This run uses the ASAP7 PDK with modified .lib files. The gates' delay, capacitance and power values were changed, so the results differ from those of the original ASAP7. The other PDK files (.lef, .gds, wire RC) are unchanged.

[src/rtl/n64_response_assembler.sv]
// N64 controller response assembler: collects MSB-first data bits plus a stop bit into a frame word.
// Optional gap timeout is compiled in with `define N64_ASM_TIMEOUT_EN.
module n64_response_assembler #(
   parameter int FRAME_BITS     = 32,
   parameter int TIMEOUT_CYCLES = 2000
) (
   input  logic                  PCLK,
   input  logic                  PRESET,
   input  logic                  read_data_bit,
   input  logic                  read_bit_data_valid,
   input  logic                  frame_ack,
   output logic [FRAME_BITS-1:0] frame_data,
   output logic                  frame_valid,
   output logic                  frame_err,
   output logic                  timeout_err,
   output logic                  overrun,
   output logic                  busy,
   output logic [5:0]            bit_count
);

   typedef enum logic [1:0] {IDLE, SHIFT, STOP} state_t;

   state_t                r_state;
   logic [FRAME_BITS-1:0] r_shift;
   logic [FRAME_BITS-1:0] r_frame_data;
   logic                  r_frame_valid;
   logic                  r_frame_err;
   logic                  r_overrun;
   logic                  r_busy;
   logic [5:0]            r_bit_count;

   assign frame_data  = r_frame_data;
   assign frame_valid = r_frame_valid;
   assign frame_err   = r_frame_err;
   assign overrun     = r_overrun;
   assign busy        = r_busy;
   assign bit_count   = r_bit_count;

`ifdef N64_ASM_TIMEOUT_EN
   localparam int GAP_W = $clog2(TIMEOUT_CYCLES + 1);
   logic [GAP_W-1:0] r_gap;
   logic             r_timeout_err;
   assign timeout_err = r_timeout_err;
`else
   assign timeout_err = 1'b0;
`endif

   always_ff @(posedge PCLK) begin
      if (PRESET) begin
         r_state       <= IDLE;
         r_shift       <= '0;
         r_frame_data  <= '0;
         r_frame_valid <= 1'b0;
         r_frame_err   <= 1'b0;
         r_overrun     <= 1'b0;
         r_busy        <= 1'b0;
         r_bit_count   <= '0;
`ifdef N64_ASM_TIMEOUT_EN
         r_gap         <= '0;
         r_timeout_err <= 1'b0;
`endif
      end else begin
         // Ack clears first; a completion later in this block overrides it.
         if (frame_ack) begin
            r_frame_valid <= 1'b0;
            r_frame_err   <= 1'b0;
            r_overrun     <= 1'b0;
`ifdef N64_ASM_TIMEOUT_EN
            r_timeout_err <= 1'b0;
`endif
         end

`ifdef N64_ASM_TIMEOUT_EN
         if (read_bit_data_valid) begin
            r_gap <= '0;
         end else if (r_state != IDLE) begin
            if (r_gap == GAP_W'(TIMEOUT_CYCLES - 1)) begin
               r_timeout_err <= 1'b1;
               r_state       <= IDLE;
               r_busy        <= 1'b0;
               r_gap         <= '0;
            end else begin
               r_gap <= r_gap + 1'b1;
            end
         end
`endif

         if (read_bit_data_valid) begin
            case (r_state)
               IDLE: begin
                  r_shift     <= {{(FRAME_BITS-1){1'b0}}, read_data_bit};
                  r_bit_count <= 6'd1;
                  r_busy      <= 1'b1;
                  r_state     <= SHIFT;
               end
               SHIFT: begin
                  r_shift     <= {r_shift[FRAME_BITS-2:0], read_data_bit};
                  r_bit_count <= r_bit_count + 6'd1;
                  if (r_bit_count == 6'(FRAME_BITS - 1))
                     r_state <= STOP;
               end
               STOP: begin
                  r_state <= IDLE;
                  r_busy  <= 1'b0;
                  if (!r_frame_valid || frame_ack) begin
                     r_frame_data  <= r_shift;
                     r_frame_valid <= 1'b1;
                  end else begin
                     r_overrun <= 1'b1;
                  end
                  if (!read_data_bit)
                     r_frame_err <= 1'b1;
               end
               default: r_state <= IDLE;
            endcase
         end
      end
   end

endmodule

[config.mk]
export PLATFORM = asap7
export DESIGN_NAME = n64_response_assembler
export DESIGN_NICKNAME = d
export VERILOG_FILES = /design/src/rtl/n64_response_assembler.sv
export SDC_FILE = /design/constraint.sdc
export NUM_CORES = 1
export LEC_CHECK = 0
export ABC_AREA = 0
export BC_NLDM_LIB_FILES = /design/modified/asap7sc7p5t_AO_RVT_FF_nldm_211120.lib /design/modified/asap7sc7p5t_INVBUF_RVT_FF_nldm_220122.lib /design/modified/asap7sc7p5t_OA_RVT_FF_nldm_211120.lib /design/modified/asap7sc7p5t_SIMPLE_RVT_FF_nldm_211120.lib /design/modified/asap7sc7p5t_SEQ_RVT_FF_nldm_220123.lib
export BUFFER_PORTS_ARGS = -buffer_cell BUFx2_ASAP7_75t_R
export CORE_MARGIN = 1
export CORE_UTILIZATION = 50
export CORNER = BC
export CTS_CLUSTER_SIZE = 20
export DETAILED_ROUTE_END_ITERATION = 10
export PLACE_DENSITY_LB_ADDON = 0.08
export REMOVE_ABC_BUFFERS = 1
export SYNTH_ARGS = -nofsm -noshare
export SYNTH_HDL_FRONTEND = slang
export SYNTH_SLANG_ARGS = --single-unit
[constraint.sdc]
# times in ps, capacitances in fF
create_clock -name PCLK -period 110 [get_ports PCLK]
set_input_delay 16.5 -clock PCLK [delete_from_list [all_inputs] [get_ports PCLK]]
set_output_delay 16.5 -clock PCLK [all_outputs]
set_load 2 [all_outputs]
[asap7_excerpts/config.mk]
# From asap7/config.mk (excerpt)
# A value set with ?= is a default, which the design's own settings replace.
export DONT_USE_CELLS          = *x1p*_ASAP7* *xp*_ASAP7*
export DONT_USE_CELLS          += SDF* ICG*
export PLACE_DENSITY ?= 0.60
export MIN_ROUTING_LAYER       ?= M2
export MIN_CLK_ROUTING_LAYER   ?= M4
export MAX_ROUTING_LAYER       ?= M7
[asap7_excerpts/tech.lef]
# From asap7/lef/asap7_tech_1x_201209.lef (excerpt)
LAYER M1
  TYPE ROUTING ;
  DIRECTION VERTICAL ;
  PITCH 0.036 ;
  WIDTH 0.018 ;
END M1
LAYER M2
  TYPE ROUTING ;
  DIRECTION HORIZONTAL ;
  WIDTH 0.018 ;
  PITCH 0.045 0.036 ;
END M2
LAYER M3
  TYPE ROUTING ;
  DIRECTION VERTICAL ;
  PITCH 0.036 ;
  WIDTH 0.018 ;
END M3
LAYER M4
  TYPE ROUTING ;
  DIRECTION HORIZONTAL ;
  PITCH 0.048 ;
  WIDTH 0.024 ;
END M4
LAYER M5
  TYPE ROUTING ;
  DIRECTION VERTICAL ;
  PITCH 0.048 ;
  WIDTH 0.024 ;
END M5
LAYER M6
  TYPE ROUTING ;
  DIRECTION HORIZONTAL ;
  PITCH 0.064 ;
  WIDTH 0.032 ;
END M6
LAYER M7
  TYPE ROUTING ;
  DIRECTION VERTICAL ;
  PITCH 0.064 ;
  WIDTH 0.032 ;
  TYPE ROUTING ;
  DIRECTION VERTICAL ;
END M7
# From asap7/lef/asap7sc7p5t_28_R_1x_220121a.lef (excerpt)
SITE asap7sc7p5t
  CLASS CORE ;
  SIZE 0.054 BY 0.270 ;
END asap7sc7p5t
[asap7_excerpts/setRC.tcl]
# From asap7/setRC.tcl (excerpt)
# kohm/um and fF/um, for estimates until the routed wires are extracted.
set_layer_rc -layer M2 -resistance 4.62311E-02 -capacitance 1.84542E-01
set_layer_rc -layer M3 -resistance 3.63251E-02 -capacitance 1.53955E-01
set_layer_rc -layer M4 -resistance 2.03083E-02 -capacitance 1.89434E-01
set_layer_rc -layer M5 -resistance 1.93005E-02 -capacitance 1.71593E-01
set_layer_rc -layer M6 -resistance 1.18619E-02 -capacitance 1.76146E-01
set_layer_rc -layer M7 -resistance 1.25311E-02 -capacitance 1.47030E-01
set_wire_rc -signal -resistance 3.23151E-02 -capacitance 1.73323E-01
set_wire_rc -clock -resistance 5.13971E-02 -capacitance 1.44549E-01
[asap7_excerpts/modified/cells.lib]
/* modified .lib: these are not the original PDK's values */
/* An excerpt, not the whole library; the values are the modified ones that the flow read. Cells:
   for some kinds of gate, the type with the most instances after synthesis (run 1). It also covers
   part of the worst setup path after synthesis (run 1). Some of that path's arcs have their delay
   table, with only the index points near the path's slews and loads. The other tables are samples,
   cut to their first index points. Units and nominal conditions, the same in each file, are given
   once. Everything else is left out. */
/* /design/modified/asap7sc7p5t_AO_RVT_FF_nldm_211120.lib (modified) */
library (asap7sc7p5t_AO_RVT_FF_nldm_211120) {
  delay_model : table_lookup;
  capacitive_load_unit (1,ff);
  leakage_power_unit : "1pW";
  time_unit : "1ps";
  voltage_unit : "1V";
  nom_voltage : 0.77;
  lu_table_template (delay_template_7x7_x1) {
    variable_1 : input_net_transition;
    variable_2 : total_output_net_capacitance;
  }
  power_lut_template (power_template_7x7_x1) {
    variable_1 : input_transition_time;
    variable_2 : total_output_net_capacitance;
  }
  cell (AOI211x1_ASAP7_75t_R) {
    area : 0.17496;
    leakage_power () {
      value : 27.6681;
    }
    pin (Y) {
      direction : output;
      function : "(!A1 * !B * !C) + (!A2 * !B * !C)";
      timing () {
        related_pin : "A1";
        timing_sense : negative_unate;
        timing_type : combinational;
        cell_rise (delay_template_7x7_x1) {
          index_1 ("5, 10, 20");
          index_2 ("0.72, 1.44, 2.88");
          values ( \
            "6.93119, 8.91511, 12.8442", \
            "7.68773, 9.68076, 13.6162", \
            "8.80416, 10.9429, 14.94" \
          );
        }
      }
      internal_power () {
        related_pin : "C";
        when : "(!A1 * !A2 * !B)";
        rise_power (power_template_7x7_x1) {
          index_1 ("5, 10, 20");
          index_2 ("0.72, 1.44");
          values ( \
            "0.186464, 0.189715", \
            "0.182305, 0.184513", \
            "0.18147, 0.182447" \
          );
        }
      }
    }
    pin (A1) {
      direction : input;
      capacitance : 0.833351;
    }
    pin (A2) {
      direction : input;
      capacitance : 0.90727;
    }
    pin (B) {
      direction : input;
      capacitance : 0.887316;
    }
    pin (C) {
      direction : input;
      capacitance : 0.964309;
    }
  }
}
/* /design/modified/asap7sc7p5t_INVBUF_RVT_FF_nldm_220122.lib (modified) */
library (asap7sc7p5t_INVBUF_RVT_FF_nldm_211120) {
  lu_table_template (delay_template_7x7_x1) {
    variable_1 : input_net_transition;
    variable_2 : total_output_net_capacitance;
  }
  cell (BUFx2_ASAP7_75t_R) {
    area : 0.0729;
    leakage_power () {
      value : 60.0152;
    }
    pin (Y) {
      direction : output;
      function : "A";
      timing () {
        related_pin : "A";
        timing_sense : positive_unate;
        timing_type : combinational;
        cell_rise (delay_template_7x7_x1) {
          index_1 ("5, 10, 20");
          index_2 ("1.44, 2.88");
          values ( \
            "11.1647, 13.1768", \
            "12.5062, 14.5133", \
            "14.8837, 16.8782" \
          );
        }
      }
    }
    pin (A) {
      direction : input;
      capacitance : 0.484715;
    }
  }
  cell (INVx1_ASAP7_75t_R) {
    area : 0.04374;
    leakage_power () {
      value : 28.7023;
    }
    pin (Y) {
      direction : output;
      function : "!A";
      timing () {
        related_pin : "A";
        timing_sense : negative_unate;
        timing_type : combinational;
        cell_rise (delay_template_7x7_x1) {
          index_1 ("5, 10, 20");
          index_2 ("0.72, 1.44");
          values ( \
            "4.7877, 6.60815", \
            "6.15016, 8.15834", \
            "8.0783, 10.7458" \
          );
        }
      }
    }
    pin (A) {
      direction : input;
      capacitance : 0.711065;
    }
  }
}
/* /design/modified/asap7sc7p5t_OA_RVT_FF_nldm_211120.lib (modified) */
library (asap7sc7p5t_OA_RVT_FF_nldm_211120) {
  lu_table_template (delay_template_7x7_x1) {
    variable_1 : input_net_transition;
    variable_2 : total_output_net_capacitance;
  }
  power_lut_template (power_template_7x7_x1) {
    variable_1 : input_transition_time;
    variable_2 : total_output_net_capacitance;
  }
  cell (OA211x2_ASAP7_75t_R) {
    area : 0.11664;
    leakage_power () {
      value : 45.0467;
    }
    pin (Y) {
      direction : output;
      function : "(A1 * B * C) + (A2 * B * C)";
      timing () {
        related_pin : "A2";
        timing_sense : positive_unate;
        timing_type : combinational;
        cell_fall (delay_template_7x7_x1) {
          index_1 ("5, 10, 20");
          index_2 ("1.44, 2.88");
          values ( \
            "14.9155, 16.7896", \
            "15.7835, 17.6502", \
            "17.8332, 19.7001" \
          );
        }
      }
      internal_power () {
        related_pin : "C";
        when : "(!A1 * A2 * B)";
        rise_power (power_template_7x7_x1) {
          index_1 ("5, 10");
          index_2 ("1.44, 2.88");
          values ( \
            "0.222521, 0.228338", \
            "0.220458, 0.226078" \
          );
        }
      }
    }
    pin (A1) {
      direction : input;
      capacitance : 0.611518;
    }
    pin (A2) {
      direction : input;
      capacitance : 0.644573;
    }
    pin (B) {
      direction : input;
      capacitance : 0.493829;
    }
    pin (C) {
      direction : input;
      capacitance : 0.505405;
    }
  }
}
/* /design/modified/asap7sc7p5t_SIMPLE_RVT_FF_nldm_211120.lib (modified) */
library (asap7sc7p5t_SIMPLE_RVT_FF_nldm_250407) {
  lu_table_template (delay_template_7x7) {
    variable_1 : input_net_transition;
    variable_2 : total_output_net_capacitance;
  }
  cell (AND4x1_ASAP7_75t_R) {
    area : 0.10206;
    cell_leakage_power : 26.1651;
    leakage_power () {
      value : 26.1651;
    }
    pin (Y) {
      direction : output;
      function : "(A * B * C * D)";
      timing () {
        related_pin : "A";
        timing_sense : positive_unate;
        timing_type : combinational;
        cell_rise (delay_template_7x7) {
          index_1 ("5, 10");
          index_2 ("0.72, 1.44");
          values ( \
            "12.753, 14.6861", \
            "13.5286, 15.4609" \
          );
        }
      }
    }
    pin (A) {
      direction : input;
      capacitance : 0.51292;
    }
    pin (B) {
      direction : input;
      capacitance : 0.47881;
    }
    pin (C) {
      direction : input;
      capacitance : 0.477447;
    }
    pin (D) {
      direction : input;
      capacitance : 0.491444;
    }
  }
  cell (NAND2x1_ASAP7_75t_R) {
    area : 0.08748;
    cell_leakage_power : 56.2276;
    leakage_power () {
      value : 56.2276;
    }
    pin (Y) {
      direction : output;
      function : "(!A) + (!B)";
      timing () {
        related_pin : "A";
        timing_sense : negative_unate;
        timing_type : combinational;
        cell_rise (delay_template_7x7) {
          index_1 ("5, 10");
          index_2 ("0.72, 1.44");
          values ( \
            "6.7468, 8.48876", \
            "8.17276, 9.92513" \
          );
        }
      }
    }
    pin (A) {
      direction : input;
      capacitance : 1.19767;
    }
    pin (B) {
      direction : input;
      capacitance : 1.19941;
    }
  }
  cell (NOR2x1_ASAP7_75t_R) {
    area : 0.08748;
    cell_leakage_power : 32.5698;
    leakage_power () {
      value : 32.5698;
    }
    pin (Y) {
      direction : output;
      function : "(!A * !B)";
      timing () {
        related_pin : "A";
        timing_sense : negative_unate;
        timing_type : combinational;
        cell_rise (delay_template_7x7) {
          index_1 ("5, 10, 20");
          index_2 ("0.72, 1.44");
          values ( \
            "7.00172, 8.95111", \
            "8.25938, 10.271", \
            "9.87965, 12.278" \
          );
        }
      }
    }
    pin (A) {
      direction : input;
      capacitance : 1.02407;
    }
    pin (B) {
      direction : input;
      capacitance : 1.03794;
    }
  }
  cell (OR3x1_ASAP7_75t_R) {
    area : 0.08748;
    cell_leakage_power : 47.3244;
    leakage_power () {
      value : 47.3244;
    }
    pin (Y) {
      direction : output;
      function : "(A) + (B) + (C)";
      timing () {
        related_pin : "A";
        timing_sense : positive_unate;
        timing_type : combinational;
        cell_fall (delay_template_7x7) {
          index_1 ("10, 20");
          index_2 ("1.44, 2.88");
          values ( \
            "23.7461, 28.3891", \
            "26.8486, 31.4917" \
          );
        }
      }
    }
    pin (A) {
      direction : input;
      capacitance : 0.509882;
    }
    pin (B) {
      direction : input;
      capacitance : 0.478286;
    }
    pin (C) {
      direction : input;
      capacitance : 0.504089;
    }
  }
  cell (OR4x1_ASAP7_75t_R) {
    area : 0.10206;
    pin (Y) {
      direction : output;
      function : "(A) + (B) + (C) + (D)";
      timing () {
        related_pin : "C";
        timing_sense : positive_unate;
        timing_type : combinational;
        cell_fall (delay_template_7x7) {
          index_1 ("10, 20, 40");
          index_2 ("0.72, 1.44, 2.88");
          values ( \
            "28.2358, 31.3631, 36.4967", \
            "30.1618, 33.2852, 38.4191", \
            "33.4048, 36.6462, 41.8444" \
          );
        }
      }
    }
    pin (A) {
      direction : input;
      capacitance : 0.512405;
    }
    pin (B) {
      direction : input;
      capacitance : 0.478643;
    }
    pin (C) {
      direction : input;
      capacitance : 0.477621;
    }
    pin (D) {
      direction : input;
      capacitance : 0.491746;
    }
  }
  cell (TIELOx1_ASAP7_75t_R) {
    area : 0.04374;
    cell_leakage_power : 1.20633;
    leakage_power () {
      value : 1.20633;
    }
    pin (L) {
      direction : output;
      function : "0";
    }
  }
}
/* /design/modified/asap7sc7p5t_SEQ_RVT_FF_nldm_220123.lib (modified) */
library (asap7sc7p5t_SEQ_RVT_FF_nldm_220123) {
  lu_table_template (delay_template_7x7) {
    variable_1 : input_net_transition;
    variable_2 : total_output_net_capacitance;
  }
  power_lut_template (passive_power_template_7x1) {
    variable_1 : input_transition_time;
  }
  cell (DFFHQNx1_ASAP7_75t_R) {
    area : 0.2916;
    leakage_power () {
      value : 108.503;
    }
    pin (QN) {
      direction : output;
      function : "IQN";
      timing () {
        related_pin : "CLK";
        timing_sense : non_unate;
        timing_type : rising_edge;
        cell_fall (delay_template_7x7) {
          index_1 ("5, 10");
          index_2 ("1.44, 2.88, 5.76");
          values ( \
            "21.1155, 24.5236, 29.751", \
            "22.0171, 25.426, 30.6529" \
          );
        }
      }
    }
    pin (CLK) {
      direction : input;
      capacitance : 0.490689;
      internal_power () {
        when : "(!D * !QN)";
        fall_power (passive_power_template_7x1) {
          index_1 ("5, 10");
          values ( \
            "0.47446, 0.47063" \
          );
        }
      }
    }
    pin (D) {
      direction : input;
      capacitance : 0.584069;
    }
    ff (IQN,IQNN) {
      clocked_on : "CLK";
      next_state : "!D";
    }
  }
}
Results with the modified .lib:
Yosys cells after proc, flatten, opt, wreduce, memory -nomap -nowiden
Cells that the tools add are included.
Word-level totals
  bits in registers: 76
  output and inout bits: 43
Cells by class
  add/sub/neg operators: 1
  eq/ne operators: 4
  mux-type cells: 17
  reductions and logical operators: 9
Operators with widths (number)
  $pmux W32 S2: 1
  $mux W1: 12
  $pmux W6 S2: 1
  $add A6 B1 Y6 const B: 1
  $eq A6 B5 Y1 const B: 1
  $reduce_and A2 Y1: 3
  $pmux W2 S2: 1
  $reduce_bool A2 Y1: 2
  $reduce_and A3 Y1: 1
  $eq A2 B1 Y1 const B: 1
  $eq A2 B2 Y1 const B: 1
  $logic_not A2 Y1: 1
  $mux W2: 1
  $ne A2 B2 Y1 const B: 1
  $pmux W1 S2: 1
  $logic_not A1 Y1: 1
  $logic_or A1 B1 Y1: 1

Longest topological paths before layout
Gate-level depths: netlist (run 1).
  word-level depth: 5
  gate-level depth with buffers: 5

Least setup slack after synthesis (run 1)
Ideal clock, no wire load.
  kind: flip-flop to flip-flop
  start point: reg r_bit_count[2] (netlist: bit_count[2])
  end point: reg r_state[0]
  arrival: 100.6 ps
  setup slack: 5.3 ps
  cell stages (with the launch flop): 4
  path buffers: 0
  period minus slack after synthesis: 104.7 ps
  path through: DFFHQNx1 -> OR3x1 -> OR4x1 -> OA211x2
On the way
  longest elaborated chain between the ends: 3
RTL lines
  start: declaration: RTL line 30  | logic [5:0] r_bit_count;
  start signal: assignment: RTL line 98  | r_bit_count <= r_bit_count + 6'd1;
  $eq A6 B5 Y1: RTL line 99  | if (r_bit_count == 6'(FRAME_BITS - 1))
  $ne A2 B2 Y1 (no source line)
  $reduce_and A2 Y1 (no source line)
  end signal: assignment: RTL line 94  | r_state <= SHIFT;
  end signal: assignment: RTL line 100  | r_state <= STOP;
  end signal: assignment: RTL line 103  | r_state <= IDLE;
  end: declaration: RTL line 23  | state_t r_state;
No other way between the ends.
A chain may end at the register's enable or synchronous reset.

Worst setup path in the final report (run 1)
  start point: reg r_bit_count[3] (netlist: bit_count[3])
  end point: out bit_count[3]
RTL lines
  end: declaration: RTL line 18  | output logic [5:0] bit_count
No word-level cell between the ends.

Use of the excerpt's cells after synthesis (run 1)
Cells by type
  DFFHQNx1: number 76, total area 22.162 sq um
  INVx1: number 76, total area 3.324 sq um
  OA211x2: number 36, total area 4.199 sq um
  AOI211x1: number 33, total area 5.774 sq um
  AND4x1: number 32, total area 3.266 sq um
  NAND2x1: number 32, total area 2.799 sq um
  BUFx2: number 16, total area 1.166 sq um
  OR3x1: number 5, total area 0.437 sq um
  NOR2x1: number 3, total area 0.262 sq um
  OR4x1: number 2, total area 0.204 sq um
  TIELOx1: number 1, total area 0.044 sq um
  other types (17): number 43, total area 4.870 sq um
  total: number 355, total area 48.508 sq um

Worst setup path after synthesis (run 1), arc by arc
Ideal clock, no wire load.
Start of the path
  kind: flip-flop to flip-flop
  launch clock arrival: 0.0 ps
Arcs
  DFFHQNx1: timing arc CLK->QN, edges rise->fall, slew at the input 0.0 ps, fanout 5, load capacitance 3.26 fF, cell delay 24.3 ps, arrival at the output 24.3 ps
  OR3x1: timing arc A->Y, edges fall->fall, slew at the input 15.7 ps, fanout 3, load capacitance 2.06 fF, cell delay 27.5 ps, arrival at the output 51.8 ps
  OR4x1: timing arc C->Y, edges fall->fall, slew at the input 16.5 ps, fanout 2, load capacitance 1.55 fF, cell delay 33.0 ps, arrival at the output 84.8 ps
  OA211x2: timing arc A2->Y, edges fall->fall, slew at the input 15.5 ps, fanout 1, load capacitance 0.58 fF, cell delay 15.8 ps, arrival at the output 100.6 ps
End of the path
  arrival: 100.6 ps
  data required time: 105.9 ps
  setup slack: 5.3 ps

Results with the modified .lib:
==> summary.md, run 1 <==
| Metric | Value |
|---|---|
| Status | completed |
| Skew final | 2.912 ps |
| Routed WL | 792 microns |
| Htree depth | 3 |
| CP Cell Sequence | BUFx3 > INVx2 > BUFx6f |
| Crit path launch type | register |
| Area grow syn2layout | 15.48% |
| Relative slew margins | 0.8792 |
| R2r setup slk | 3 ps |
| Distinct cells, synth | 28 |
| GP Congestion | 0.5070 |
| Row count | 36 |
| Die width | 11.85 microns |
| Die area | 140.4 sq um |
| Share of layout cells above drive strength 1 | 0.3582 |
| CTS buffer count | 9 |
| I/O Pins | 48 |
| Max Root-Sink Buffers | 2 |
| Total power | 0.001320 W |
| FF-to-FF path depth | 5 |
| Largest net degree at the start of global routing | 34 |
| Post-route DRC | 0 |
| Final min period | 107.0 ps |
| Sink Count | 76 |
| TritonCTS clock tree | built |
| DRT antenna net count | 0 |
| RSZ-0062 raised after global routing | yes |
| Warnings from Yosys | 1 |
| Leak | 22.60 nW |
| Pwr Density | 23,560 nW/um^2 |
| Starting Density | 0.5106 |
| Number of synthesized register bits | 76 |
| WP buf/inv | 3 |
| Core area | 95.00 sq um |
| Worst skew pair latency | 38 ps |
| Hold crit path type | input port to register |
| Hold Path Stages | 3 |
| Vias after detailed routing | 3,161 |
| GRT Overall Usage | 0.07396 |
| WP data arrival | 90 ps |
| Die height | 11.85 microns |
| Clock transition at path regs | 23 ps |
| CP top delay family | buffers and inverters |
| Initial drt markers | 98 |
| Root buf cell | BUFx2 |
| ANT cells | 0 |
| Max Clock Freq | 9348 MHz |
| First-pass GRT wire length | 1338 microns |
| Final Max Tran Viols | 0 |
| Nets | 417 |
| Port Buf Inserts | 46 |
| Critical path peak fanout | 2 |
| Cell count after synthesis | 355 |
| Maximum vdd drop | 7.291 mV |
| Number of global-route vias before repair | 3,063 |
| Pre-antenna DRT Iters | 3 |
| Mean Syn Cell Area | 0.1366 sq um |
| Setup TNS | 0 ps |
| Crit end category | primary output |
| Final Cycle Share | 0.9725 |
| Register area share after synthesis | 0.4569 |
| Mapped cell area | 48.51 sq um |
| Slowest stage delay, CP | 23 ps |
| WL per Instance | 1.623 microns |
| Total of max-cap violations | 0 |
| Critical path class | register to primary output |
| Vias per inst | 6.477 |
| Hold Fails Final Rpt | 0 |
| Worst EP required | 94 ps |
| Final setup viols | 0 |
| Congestion Overflow GR | 0 |
| Post-DP HPWL | 530 microns |
| Slew of the pin with the lowest slew margin | 38.66 ps |
| Cell depth of the worst setup path | 3 |
| Worst path slowest cell | DFFHQNx1 |
what timing repair did:
action,4_1_cts,5_1_grt
gates resized for setup,4,3
setup buffers,1,4
hold endpoints to repair,6,0
pin swaps,0,0
setup endpoints to repair,2,4
hold buffers,4,0
final cells by class:
class,instances,area [sq um]
Fill cell,510,38.99
Sequential cell,76,22.18
Multi-Input combinational cell,170,20.18
Timing Repair Buffer,77,6.911
Inverter,77,3.426
Tap cell,72,2.100
Clock buffer,11,0.8894
Clock inverter,4,0.2916
Tie cell,1,0.04374
cells in the final DEF, fill, tap and decap left out, drive strengths merged, types with 4 or more instances in the layout:
master,instances
AND3,5
AND4,32
AOI211,33
BUF,88
DFFHQN,76
INV,81
NAND2,33
NOR2,4
OA211,36
OR2,4
OR3,5
worst reg2reg max path, stage by stage, from the launching register on:
cell and delay (ps):
DFFHQNx1 25, BUFx3 13, OR2x2 18, BUFx3 14, OR4x1 28, AND3x1 8
cells in the mapped netlist:
cell type,count,area (sq um)
DFFHQNx1,76,22.16
INVx1,76,3.324
OA211x2,36,4.199
AOI211x1,33,5.774
AND4x1,32,3.266
NAND2x1,32,2.799
BUFx2,16,1.166
BUFx3,10,0.8748
AND3x1,5,0.4374
OR3x1,5,0.4374
BUFx6f,4,0.5832
OR2x2,4,0.3499
AND2x2,3,0.2624
AO21x1,3,0.2624
NOR2x1,3,0.2624
OA21x2,3,0.3062
AO31x2,2,0.4666
OR4x1,2,0.2041
AND5x1,1,0.1166
AOI21x1,1,0.1166
BUFx4f,1,0.1166
INVx2,1,0.05832
NAND2x2,1,0.1458
NAND3x2,1,0.2916
NOR2x2,1,0.1458
OA31x2,1,0.2187
OAI21x1,1,0.1166
TIELOx1,1,0.04374
power breakdown:
group	leakage, nW	switching [W]	internal, W
Combinational	13.0	0.0000878	0.0000547
Sequential	9.01	0.0000234	0.000692
Clock	0.562	0.000346	0.000117
Total	22.6	0.000457	0.000863
stage by stage:
step,instances,hold WS (ps),area [sq um],setup WS [ps],utilization
final,488,3.393,56.02,3.024,0.5896
after global routing,488,0.3341,56.02,-2.758,0.5896
after CTS,484,1.600,55.58,0.4727,0.5850
after detailed placement,465,24.01,54.05,5.369,0.5689
after global placement,465,24.07,54.05,6.357,0.5689
after floorplan,324,13.78,45.77,-36.76,-
metal layers:
layer	track usage	wire, microns	vias to the layer above
M7	0	0	-
M6	0	0	0
M5	0.03855	39	0
M4	0.02384	54	36
M3	0.1378	355	118
M2	0.1651	343	1703
M1	-	-	1304
final timing paths:
check | start | endpoint
worst max-delay path | bit_count[3] | bit_count[3]
worst max register to register | bit_count[0] | bit_count[3]
worst min-delay path | PRESET | frame_data[27]
worst min register to register | frame_data[17] | frame_data[17]
logic make-up after synthesis:
group | count (synthesis) | synth area share
buffers and inverters | 108 | 0.1262
and+or+nand+nor | 90 | 0.1797
AOI/OAI and AO/OA | 80 | 0.2362
DFF | 76 | 0.4569
other | 1 | 0.0009017
registers in the layout, indices dropped and copies added (netlist names):
signal and cells:
r_shift 32, frame_err 1, frame_valid 1, bit_count 6, overrun 1, r_state 2
frame_data 32, busy 1
No activity file was read; power rests on OpenSTA's default activity.
==> inputs of run 2 (changes only) <==
--- a/config.mk
+++ b/config.mk
@@ -11,7 +11,7 @@
 export CORE_MARGIN = 1
 export CORE_UTILIZATION = 50
 export CORNER = BC
-export CTS_CLUSTER_SIZE = 20
+export CTS_CLUSTER_SIZE = 16
 export DETAILED_ROUTE_END_ITERATION = 10
 export PLACE_DENSITY_LB_ADDON = 0.08
 export REMOVE_ABC_BUFFERS = 1
==> constraint.sdc (replaced) <==
# times in ps, capacitances in fF
create_clock -name PCLK -period 138 [get_ports PCLK]
set_input_delay 20.7 -clock PCLK [delete_from_list [all_inputs] [get_ports PCLK]]
set_output_delay 20.7 -clock PCLK [all_outputs]
set_load 2 [all_outputs]
Results with the modified .lib:
==> summary.md, run 2 (synthesized netlist as in run 1, its figures left out) <==
| Metric | Value |
|---|---|
| Final setup viols | 0 |
| Root buf cell | BUFx2 |
| FF/Latch Area | 22.16 sq um |
| Hold Path Stages | 3 |
| Crit end category | primary output |
| CTS buffer count | 9 |
| Post-DP HPWL | 515 microns |
| Final min period | 116.3 ps |
| FF-to-FF path depth | 4 |
| Starting Density | 0.5106 |
| Vias per inst | 6.336 |
| Hold crit path type | input port to register |
| Post-layout util | 0.5674 |
| Slew of the pin with the lowest slew margin | 63.25 ps |
| Critical path peak fanout | 5 |
| Crit path launch type | register |
| Die area | 140.4 sq um |
| Congestion Overflow GR | 0 |
| DRT antenna net count | 0 |
| Share of layout cells above drive strength 1 | 0.3191 |
| Post-CTS setup buffer count | 0 |
| Largest net degree at the start of global routing | 34 |
| Skew final | 2.530 ps |
| Area of the multi-input gates | 20.18 sq um |
| Die width | 11.85 microns |
| Post-route DRC | 0 |
| Pre-CTS setup slack | 17.49 ps |
| Htree depth | 3 |
| Final Cycle Share | 0.8430 |
| First-pass GRT wire length | 1306 microns |
| M2 WL | 338 microns |
| Wire length on M4 | 59 microns |
| Nets | 399 |
| Area grow syn2layout | 11.12% |
| Port Buf Inserts | 46 |
| Routed WL | 780 microns |
| Maximum vdd drop | 5.799 mV |
| RSZ-0062 raised after global routing | no |
| Sink Count | 76 |
| Max Clock Freq | 8596 MHz |
| Number of global-route vias before repair | 2,915 |
| Fill cell total of the finished layout | 544 |
| Max Root-Sink Buffers | 2 |
| Initial drt markers | 98 |
| Commonest non-fill, non-tap cells in the layout | INVx1, DFFHQNx1, BUFx2 |
| Pre-antenna DRT Iters | 4 |
| GRT Overall Usage | 0.07227 |
| Leak | 20.36 nW |
| Final Max Tran Viols | 0 |
| Worst EP required | 117 ps |
| Vias after detailed routing | 2,978 |
| Worst skew pair latency | 38 ps |
| M3 WL post-DR | 347 microns |
| ANT cells | 0 |
| Core area | 95.00 sq um |
| Clock transition at path regs | 21 ps |
| Row count | 36 |
| TritonCTS clock tree | built |
| Pwr Density | 19,450 nW/um^2 |
| WP data arrival | 96 ps |
| Status | completed |
| Fin Hold WS | 4.275 ps |
| Die height | 11.85 microns |
| Critical path class | register to primary output |
| WL per Instance | 1.660 microns |
| Setup WS post-layout | 21.67 ps |
| Total of max-cap violations | 0 |
| Hold Fails Final Rpt | 0 |
| GP Congestion | 0.5134 |
| I/O Pins | 48 |
| Relative slew margins | 0.8023 |
run 2: stage by stage:
stage	total power (W)	instances	instance area (sq um)	setup TNS (ps)
floorplan	0.0006651	324	45.77	-284.7
global placement	0.0006971	454	52.62	0
detailed placement	0.0006978	454	52.62	0
CTS	0.001057	470	53.90	0
global route	0.001089	470	53.90	0
finish	0.001048	470	53.90	0
run 2: path summary, 6_finish.rpt:
path | slack (ps) | to | startpoint
setup / recovery | 22 | bit_count[2] | bit_count[2]
hold / removal | 4 | frame_err | frame_ack
setup reg to reg | 25 | frame_data[13] | r_state[1]
hold reg to reg | 24 | frame_data[20] | frame_data[20]
run 2: layout make-up:
| cell class | count | share of cell area |
|---|---|---|
| flip-flops and latches | 76 | 0.4111 |
| multi-input cells | 170 | 0.3744 |
| repair buffers | 59 | 0.08953 |
| inverters | 77 | 0.06275 |
| well taps | 72 | 0.03895 |
| clock buffers | 13 | 0.02002 |
| clock inverters | 2 | 0.002434 |
| tie cells | 1 | 0.0008115 |
run 2: power breakdown:
group | leakage, nW | internal, W | switching [W]
registers | 8.97 | 0.000552 | 0.0000196
logic | 10.8 | 0.0000384 | 0.0000669
clock network | 0.559 | 0.000111 | 0.000261
total | 20.4 | 0.000701 | 0.000348
run 2: critical path: stages (launching register included):
cell and delay (ps):
DFFHQNx1 29, INVx1 13, BUFx2 15
run 2: repair_timing:
item,CTS,global route
resized for setup,0,0
hold buffers,1,0
hold endpoints to repair,1,0
run 2: layer usage:
layer / GRT usage / part of all wire
M5: 0.03133 / 0.045
M4: 0.03024 / 0.076
M7: 0 / 0
M2: 0.1637 / 0.43
M3: 0.1323 / 0.44
M6: 0 / 0
==> inputs of run 3 (changes only) <==
==> constraint.sdc (replaced) <==
# times in ps, capacitances in fF
create_clock -name PCLK -period 100 [get_ports PCLK]
set_input_delay 15 -clock PCLK [delete_from_list [all_inputs] [get_ports PCLK]]
set_output_delay 15 -clock PCLK [all_outputs]
set_load 2 [all_outputs]
Results with the modified .lib:
==> summary.md, run 3 (synthesized netlist as in run 1, its figures left out) <==
| Metric | Value |
|---|---|
| Status | complete, but fails checks |
| Failing checks | negative setup slack |
| FF/Latch Area | 22.18 sq um |
| CTS buffer count | 9 |
| Vias per inst | 6.296 |
| Core area | 95.00 sq um |
| Die height | 11.85 microns |
| Worst EP required | 85 ps |
| Final setup viols | 4 |
| Pwr Density | 24,130 nW/um^2 |
| Slew of the pin with the lowest slew margin | 40.07 ps |
| Worst skew pair latency | 38 ps |
| WP data arrival | 90 ps |
| RSZ-0062 raised after global routing | yes |
| Critical path peak fanout | 2 |
| TritonCTS clock tree | built |
| M3 WL post-DR | 404 microns |
| Port Buf Inserts | 46 |
| GRT Overall Usage | 0.07585 |
| Crit path launch type | register |
| Area of the multi-input gates | 20.38 sq um |
| Congestion Overflow GR | 0 |
| Die area | 140.4 sq um |
| Vias after detailed routing | 3,343 |
| Fill cell total of the finished layout | 533 |
| R2r setup slk | 1 ps |
| Max Clock Freq | 9545 MHz |
| GP Congestion | 0.5172 |
| FF-to-FF path depth | 5 |
| Sink Count | 76 |
| Wire length on M4 | 54 microns |
| Nets | 460 |
| Hold Fails Final Rpt | 0 |
| Final min period | 104.8 ps |
| Clock transition at path regs | 22 ps |
| ANT cells | 0 |
| Design Area, Final | 61.15 sq um |
| Hold path start | PRESET |
| Number of global-route vias before repair | 3,136 |
| M2 WL | 367 microns |
| Setup WS post-layout | -4.762 ps |
| Skew final | 3.280 ps |
| Relative slew margins | 0.8748 |
| R2R Path Start | r_state[1] |
| DRT antenna net count | 0 |
| Critical path class | register to primary output |
| Commonest non-fill, non-tap cell in the layout | BUFx3 |
| Largest net degree at the start of global routing | 34 |
| Starting Density | 0.5106 |
| Dpl cell area | 54.69 sq um |
| Hold Path Stages | 3 |
| Commonest non-fill, non-tap cells in the layout | BUFx3, DFFHQNx1, INVx1 |
| First-pass GRT wire length | 1385 microns |
| Row count | 36 |
| Post-layout util | 0.6436 |
| Hold crit path type | input port to register |
| Total of max-cap violations | 0 |
| Htree depth | 3 |
| Maximum vdd drop | 7.912 mV |
| Routed WL | 858 microns |
| Initial drt markers | 92 |
| Hold path endpoint | frame_data[26] |
| Root buf cell | BUFx2 |
| Pre-CTS setup slack | -1.385 ps |
| Post-route DRC | 0 |
| Final Max Tran Viols | 0 |
| I/O Pins | 48 |
| Share of layout cells above drive strength 1 | 0.4292 |
| Crit end category | primary output |
| Die width | 11.85 microns |
| Pre-antenna DRT Iters | 3 |
| Max Root-Sink Buffers | 2 |
| WL per Instance | 1.616 microns |
| Area grow syn2layout | 26.06% |
| Leak | 28.54 nW |
| Final Cycle Share | 1.048 |
| Post-DP HPWL | 548.1 microns |
| Reg2reg end | r_shift[31] |
[run 3: repair_timing]
action	4_1_cts	5_1_grt
endpoints found under the setup margin	7	80
endpoints found under the hold margin	1	0
cloned	0	1
resized for setup	23	36
hold buffers	1	0
pin swaps	1	6
setup buffers	5	36
[run 3: per-stage QoR]
step	total power [W]	setup TNS, ps	instances	hold WS (ps)
after floorplan	0.0009179	-2651	324	12.28
after global placement	0.0009760	-0.2791	473	24.11
after detailed placement	0.0009772	-5.367	473	24.02
after CTS	0.001474	-22.66	494	1.820
after global routing	0.001525	-59.08	531	0.9568
final	0.001475	-16.54	531	3.696
[run 3: worst max-delay path by stage]
| stage | startpoint | end |
|---|---|---|
| after floorplan | frame_valid | frame_data[0] |
| after global placement | frame_ack | frame_data[7] |
| after detailed placement | frame_ack | frame_data[8] |
| after CTS | bit_count[1] | bit_count[1] |
| after global routing | bit_count[1] | bit_count[1] |
| final | bit_count[1] | bit_count[1] |
[run 3: routing by layer]
| metal | GRT usage | up-vias | part of all wire |
|---|---|---|---|
| M1 | - | 1390 | - |
| M2 | 0.1721 | 1807 | 0.43 |
| M3 | 0.1416 | 108 | 0.47 |
| M4 | 0.02762 | 38 | 0.063 |
| M5 | 0.03313 | 0 | 0.037 |
| M6 | 0 | 0 | 0 |
| M7 | 0 | - | 0 |
[run 3: area by class of cell]
cell class                      instances  share of cell area
Sequential cell                        76              0.3627
Tie cell                                1           0.0007153
Inverter                               77             0.05818
Timing Repair Buffer                  120              0.1910
Multi-Input combinational cell        170              0.3333
Tap cell                               72             0.03433
Clock buffer                           13             0.01764
Clock inverter                          2            0.002146
[run 3: critical path, stage by stage (launching register included)]
cell      delay, ps
DFFHQNx1         24
BUFx3            12
INVx2             4
BUFx3            11
[run 3: report_power, final]
part	internal, W	switching (W)	total, W
logic	0.0000721	0.000103	0.000175
registers	0.000761	0.0000250	0.000786
clock network	0.000153	0.000361	0.000514
total	0.000986	0.000489	0.00148
